==> src/rtl/pezaris_seq_multiplier.sv <==
// Iterative Pezaris/Baugh-Wooley multiplier that evaluates one full-adder row per clock.
// Latency: WIDTH cycles from accept to out_valid. Backpressure: holds p in DONE until out_ready; in_ready only in IDLE.
module pezaris_seq_multiplier #(
    parameter  int WIDTH = 8,
    localparam int CNT_W = (WIDTH > 1) ? $clog2(WIDTH) : 1
) (
    input  logic                 clk,
    input  logic                 rst_n,
    input  logic                 in_valid,
    output logic                 in_ready,
    input  logic [WIDTH-1:0]     a,
    input  logic [WIDTH-1:0]     b,
    input  logic                 signed_mode,
    output logic                 out_valid,
    input  logic                 out_ready,
    output logic [2*WIDTH-1:0]   p,
    output logic                 busy
);

    typedef enum logic [1:0] {
        IDLE = 2'd0,
        RUN  = 2'd1,
        DONE = 2'd2
    } state_t;

    localparam logic [CNT_W-1:0] LAST_ROW = CNT_W'(WIDTH - 1);

    state_t               state_q, state_d;
    logic [CNT_W-1:0]     cnt_q, cnt_d;
    logic [WIDTH-1:0]     a_q, a_d;
    logic [WIDTH-1:0]     b_q, b_d;
    logic                 sm_q, sm_d;
    logic [2*WIDTH-1:0]   acc_q, acc_d;
    logic [2*WIDTH-1:0]   p_q, p_d;
    logic                 in_ready_q, in_ready_d;

    logic                 last_row;
    logic [WIDTH-1:0]     pp_vec;
    logic [2*WIDTH-1:0]   row_vec;
    logic [2*WIDTH-1:0]   corr;
    logic [2*WIDTH-1:0]   row_sum;

    // Adder row: a position is type-1 (negated) in signed mode when exactly one of
    // "top multiplicand bit" and "last row" holds; the sign-bit product stays plain.
    always_comb begin
        last_row = (cnt_q == LAST_ROW);
        pp_vec   = '0;
        for (int j = 0; j < WIDTH; j++) begin
            pp_vec[j] = (a_q[j] & b_q[cnt_q]) ^ (sm_q & ((j == WIDTH - 1) ^ last_row));
        end
        row_vec = {{WIDTH{1'b0}}, pp_vec} << cnt_q;
        corr    = '0;
        if (sm_q && (cnt_q == '0)) begin
            corr[WIDTH]       = 1'b1;
            corr[2*WIDTH-1]   = 1'b1;
        end
        row_sum = acc_q + row_vec + corr;
    end

    always_comb begin
        state_d = state_q;
        cnt_d   = cnt_q;
        a_d     = a_q;
        b_d     = b_q;
        sm_d    = sm_q;
        acc_d   = acc_q;
        p_d     = p_q;
        unique case (state_q)
            IDLE: begin
                if (in_valid && in_ready_q) begin
                    a_d     = a;
                    b_d     = b;
                    sm_d    = signed_mode;
                    acc_d   = '0;
                    cnt_d   = '0;
                    state_d = RUN;
                end
            end
            RUN: begin
                acc_d = row_sum;
                cnt_d = cnt_q + 1'b1;
                if (last_row) begin
                    p_d     = row_sum;
                    cnt_d   = '0;
                    state_d = DONE;
                end
            end
            DONE: begin
                if (out_ready) begin
                    state_d = IDLE;
                end
            end
            default: state_d = IDLE;
        endcase
        in_ready_d = (state_d == IDLE);
    end

    always_ff @(posedge clk or negedge rst_n) begin
        if (!rst_n) begin
            state_q    <= IDLE;
            cnt_q      <= '0;
            a_q        <= '0;
            b_q        <= '0;
            sm_q       <= 1'b0;
            acc_q      <= '0;
            p_q        <= '0;
            in_ready_q <= 1'b0;
        end else begin
            state_q    <= state_d;
            cnt_q      <= cnt_d;
            a_q        <= a_d;
            b_q        <= b_d;
            sm_q       <= sm_d;
            acc_q      <= acc_d;
            p_q        <= p_d;
            in_ready_q <= in_ready_d;
        end
    end

    assign in_ready  = in_ready_q;
    assign out_valid = (state_q == DONE);
    assign busy      = (state_q == RUN);
    assign p         = p_q;

endmodule

==> config.mk <==
export PLATFORM = ihp-sg13g2
export DESIGN_NAME = pezaris_seq_multiplier
export DESIGN_NICKNAME = d
export VERILOG_FILES = /design/src/rtl/pezaris_seq_multiplier.sv
export SDC_FILE = /design/constraint.sdc
export NUM_CORES = 1
export LEC_CHECK = 0
export ABC_AREA = 1
export BUFFER_PORTS_ARGS = -buffer_cell sg13g2_buf_2
export CORE_MARGIN = 25
export CORE_UTILIZATION = 40
export CTS_CLUSTER_DIAMETER = 40
export DETAILED_ROUTE_END_ITERATION = 7
export GPL_TIMING_DRIVEN = 0
export MAX_ROUTING_LAYER = Metal4
export SLEW_MARGIN = 20
export SYNTH_ARGS = -nofsm -noshare
export SYNTH_HDL_FRONTEND = slang
export SYNTH_SLANG_ARGS = --single-unit
==> constraint.sdc <==
create_clock -name clk -period 6.2 [get_ports clk]
set_clock_uncertainty 0.2 [all_clocks]
set_input_delay 1.24 -clock clk [delete_from_list [all_inputs] [get_ports clk]]
set_output_delay 1.24 -clock clk [all_outputs]
set_load 0.01 [all_outputs]
==> metrics.txt <==
synthesis-stage register bit count=55; Chip Width=176.0 um; final setup TNS=0 ns; floorplan row count=32; max-slew violation total from the final report=0; crit path max-delay cell type=dfrbpq_1; longest individual stage delay on the worst path=0.23 ns; input/output buffers=39; warnings from Yosys=1; pins over their fanout limit=0; data required time of the worst path=between 6 and 7 ns; overall die area=between 30000 and 40000 um2; residual antenna-violating net count after detailed routing=0; shortest period the worst path allows=3.268 ns; max_slew headroom=0.8587; initial cell density of the core=0.4189; unrepaired setup endpoints after global routing=no; cell repeated most along the worst path=nand2_2; later-pin clock latency in the skew report=0.24 ns; Final Cycle Share=0.5271; Total Nets Final=547; highest fanout seen on the critical path=8; cell accounting for the most synthesized area=dfrbpq_1; TritonCTS clock tree=done; total of endpoints with negative setup slack in the final report=0; layout cell share with drive strength beyond 1=0.1619; clock slew at the register clock pins of the worst setup and hold paths=0.06 ns; Chip Height=176.0 um; area delta synth->final=10.23%; Num CTS Buffers=9; DRT Pass-1 Iters=4; routability-driven placement congestion ratio=0.6001; Avg Synthesized Cell Area=13.98 um2; transition time of the tightest slew-check pin=0.3542 ns; Post-CTS Hold Buffers=0; placed wire-length estimate=between 9000 and 10000 um; Remaining Overflow, GRT=0; count of unresolved DRC violations after routing=0; maximum clock path buffer count=2; Crit path arrival time=3.19 ns; upper clock frequency limit=306.0 MHz; via count of the first global-routing pass=3172; Startpoint Class=register; number of primary I/O pins=40; area share of the largest cell type after synthesis=0.4244; TritonCTS Sinks=55; antenna cell count=0; post-CTS sizing=0; CTS root buf=buf_4; hold violation total from the final report=0; type of the worst min-delay path=register to register; crit end category=register; aggregate routed wire length=approximately 12000 um; sequential cell area fraction in the yosys report=0.4244; number of instances in the synthesized netlist=454; status=completed; number of max-cap violations=0; number of distinct library cells after synthesis=29; dominant cells by area after synthesis=dfrbpq_1 (42%), nand2_1 (11%), o21ai_1 (6.4%); pin count of the biggest net entering global routing=9; H-tree depth reported by CTS=3; total nets after synthesis=475; placeable core region=15150 um2; average detailed-routed wire length per instance=between 20 and 25 um; total track usage=0.07607; post-CTS setup repair buffer count=0; core utilization of the finished layout=0.4618; vias after detailed routing=2981; number of antenna violations at the first check in global routing=0; Vias per Instance=about 5.7; combined area of all synthesized cells=6349 um2; well-tap cell count=0; first-pass GRT wire length=between 15000 and 20000 um; initial drt markers=91; class of the most critical setup path=register to register
sequential cells by signal (all words and copies together) (netlist names):
| register | count |
|---|---|
| a_q | 8 |
| acc_q | 16 |
| b_q | 8 |
| cnt_q | 3 |
| in_ready | 1 |
| p | 16 |
| sm_q | 1 |
| state_q | 2 |
path summary, 6_finish.rpt:
path / start / end / slack (ns) / depth (start not counted)
setup / recovery: cnt_q[0] / p[14] / 2.93 / 30
hold / removal: p[5] / p[5] / 0.09 / 2
setup reg to reg: cnt_q[0] / p[14] / 2.93 / 30
hold reg to reg: p[5] / p[5] / 0.09 / 2
max in group asynchronous: rst_n / a_q[0] / 3.94 / 5
min in group asynchronous: rst_n / p[2] / 1.29 / 3
placed cells by master, fill, tap and decap left out, types with 2 or more instances in the layout:
master    count
and2_1        2
buf_1        31
xnor2_1      21
a21oi_1      16
inv_1        44
dfrbpq_1     55
nand3_1      39
nand2_1      97
nor2b_1      10
nand4_1       4
o21ai_1      45
buf_2        42
mux2_1       16
buf_4        10
nor2_1       33
nand2b_1     11
inv_4         3
nor3_1        2
nor2_2        4
a21oi_2       3
inv_2         3
nand2_2      18
xor2_1       10
layer usage:
| layer | up-vias | GRT usage | routed length (um) |
|---|---|---|---|
| Metal4 | 0 | 0.0007195 | 294 |
| Metal5 | - | - | 0 |
| Metal2 | 1288 | 0.1288 | 6125 |
| Metal3 | 53 | 0.09369 | 5595 |
| Metal1 | 1640 | - | - |
cell type report:
| type | count | area (um2) |
|---|---|---|
| fillers | 932 | 8156 |
| multi-input cells | 335 | 3190 |
| flip-flops and latches | 55 | 2694 |
| repair buffers | 61 | 513.5 |
| inverters | 49 | 288.5 |
| plain buffers | 15 | 176.0 |
| clock buffers | 9 | 130.6 |
| clock inverters | 1 | 5.443 |
synthesized netlist by cell type, drive strengths merged:
| master | number |
|---|---|
| a21o | 1 |
| a21oi | 19 |
| and2 | 2 |
| buf | 15 |
| dfrbpq | 55 |
| inv | 49 |
| mux2 | 16 |
| nand2 | 115 |
| nand2b | 11 |
| nand3 | 39 |
| nand3b | 1 |
| nand4 | 4 |
| nor2 | 37 |
| nor2b | 10 |
| nor3 | 2 |
| nor4 | 1 |
| o21ai | 45 |
| or2 | 1 |
| xnor2 | 21 |
| xor2 | 10 |
metrics by stage:
step | worst slack (ns) | hold WS, ns | std cells | instance area, um2
3_5_place_dp | 2.978 | 0.08138 | 515 | 6862
5_1_grt | 2.550 | 0.1055 | 525 | 6998
4_1_cts | 2.936 | 0.09604 | 525 | 6998
6_report | 2.932 | 0.09255 | 525 | 6998
2_1_floorplan | 3.624 | 0.07826 | 454 | 6349
3_3_place_gp | 3.268 | 0.08031 | 493 | 6702
worst max-delay path, delay by kind of cell (launching register included):
family                 cells  cell delay (ns)
AO/OA/AOI/OAI              3             0.41
AND/OR/NAND/NOR           23             1.89
buffers and inverters      4             0.44
flip-flops                 1             0.23
cells by family after synthesis:
logic type      count (synthesis)  synth area share
buf+inv                        64           0.07316
mux                            16           0.04573
compound gates                 65           0.09603
flops                          55            0.4244
xor+xnor                       31           0.07088
simple gates                  223            0.2898
Power is left out: the tool's default activity adds up to more than one toggle a clock period on the data nets, which glitch-free logic cannot reach.
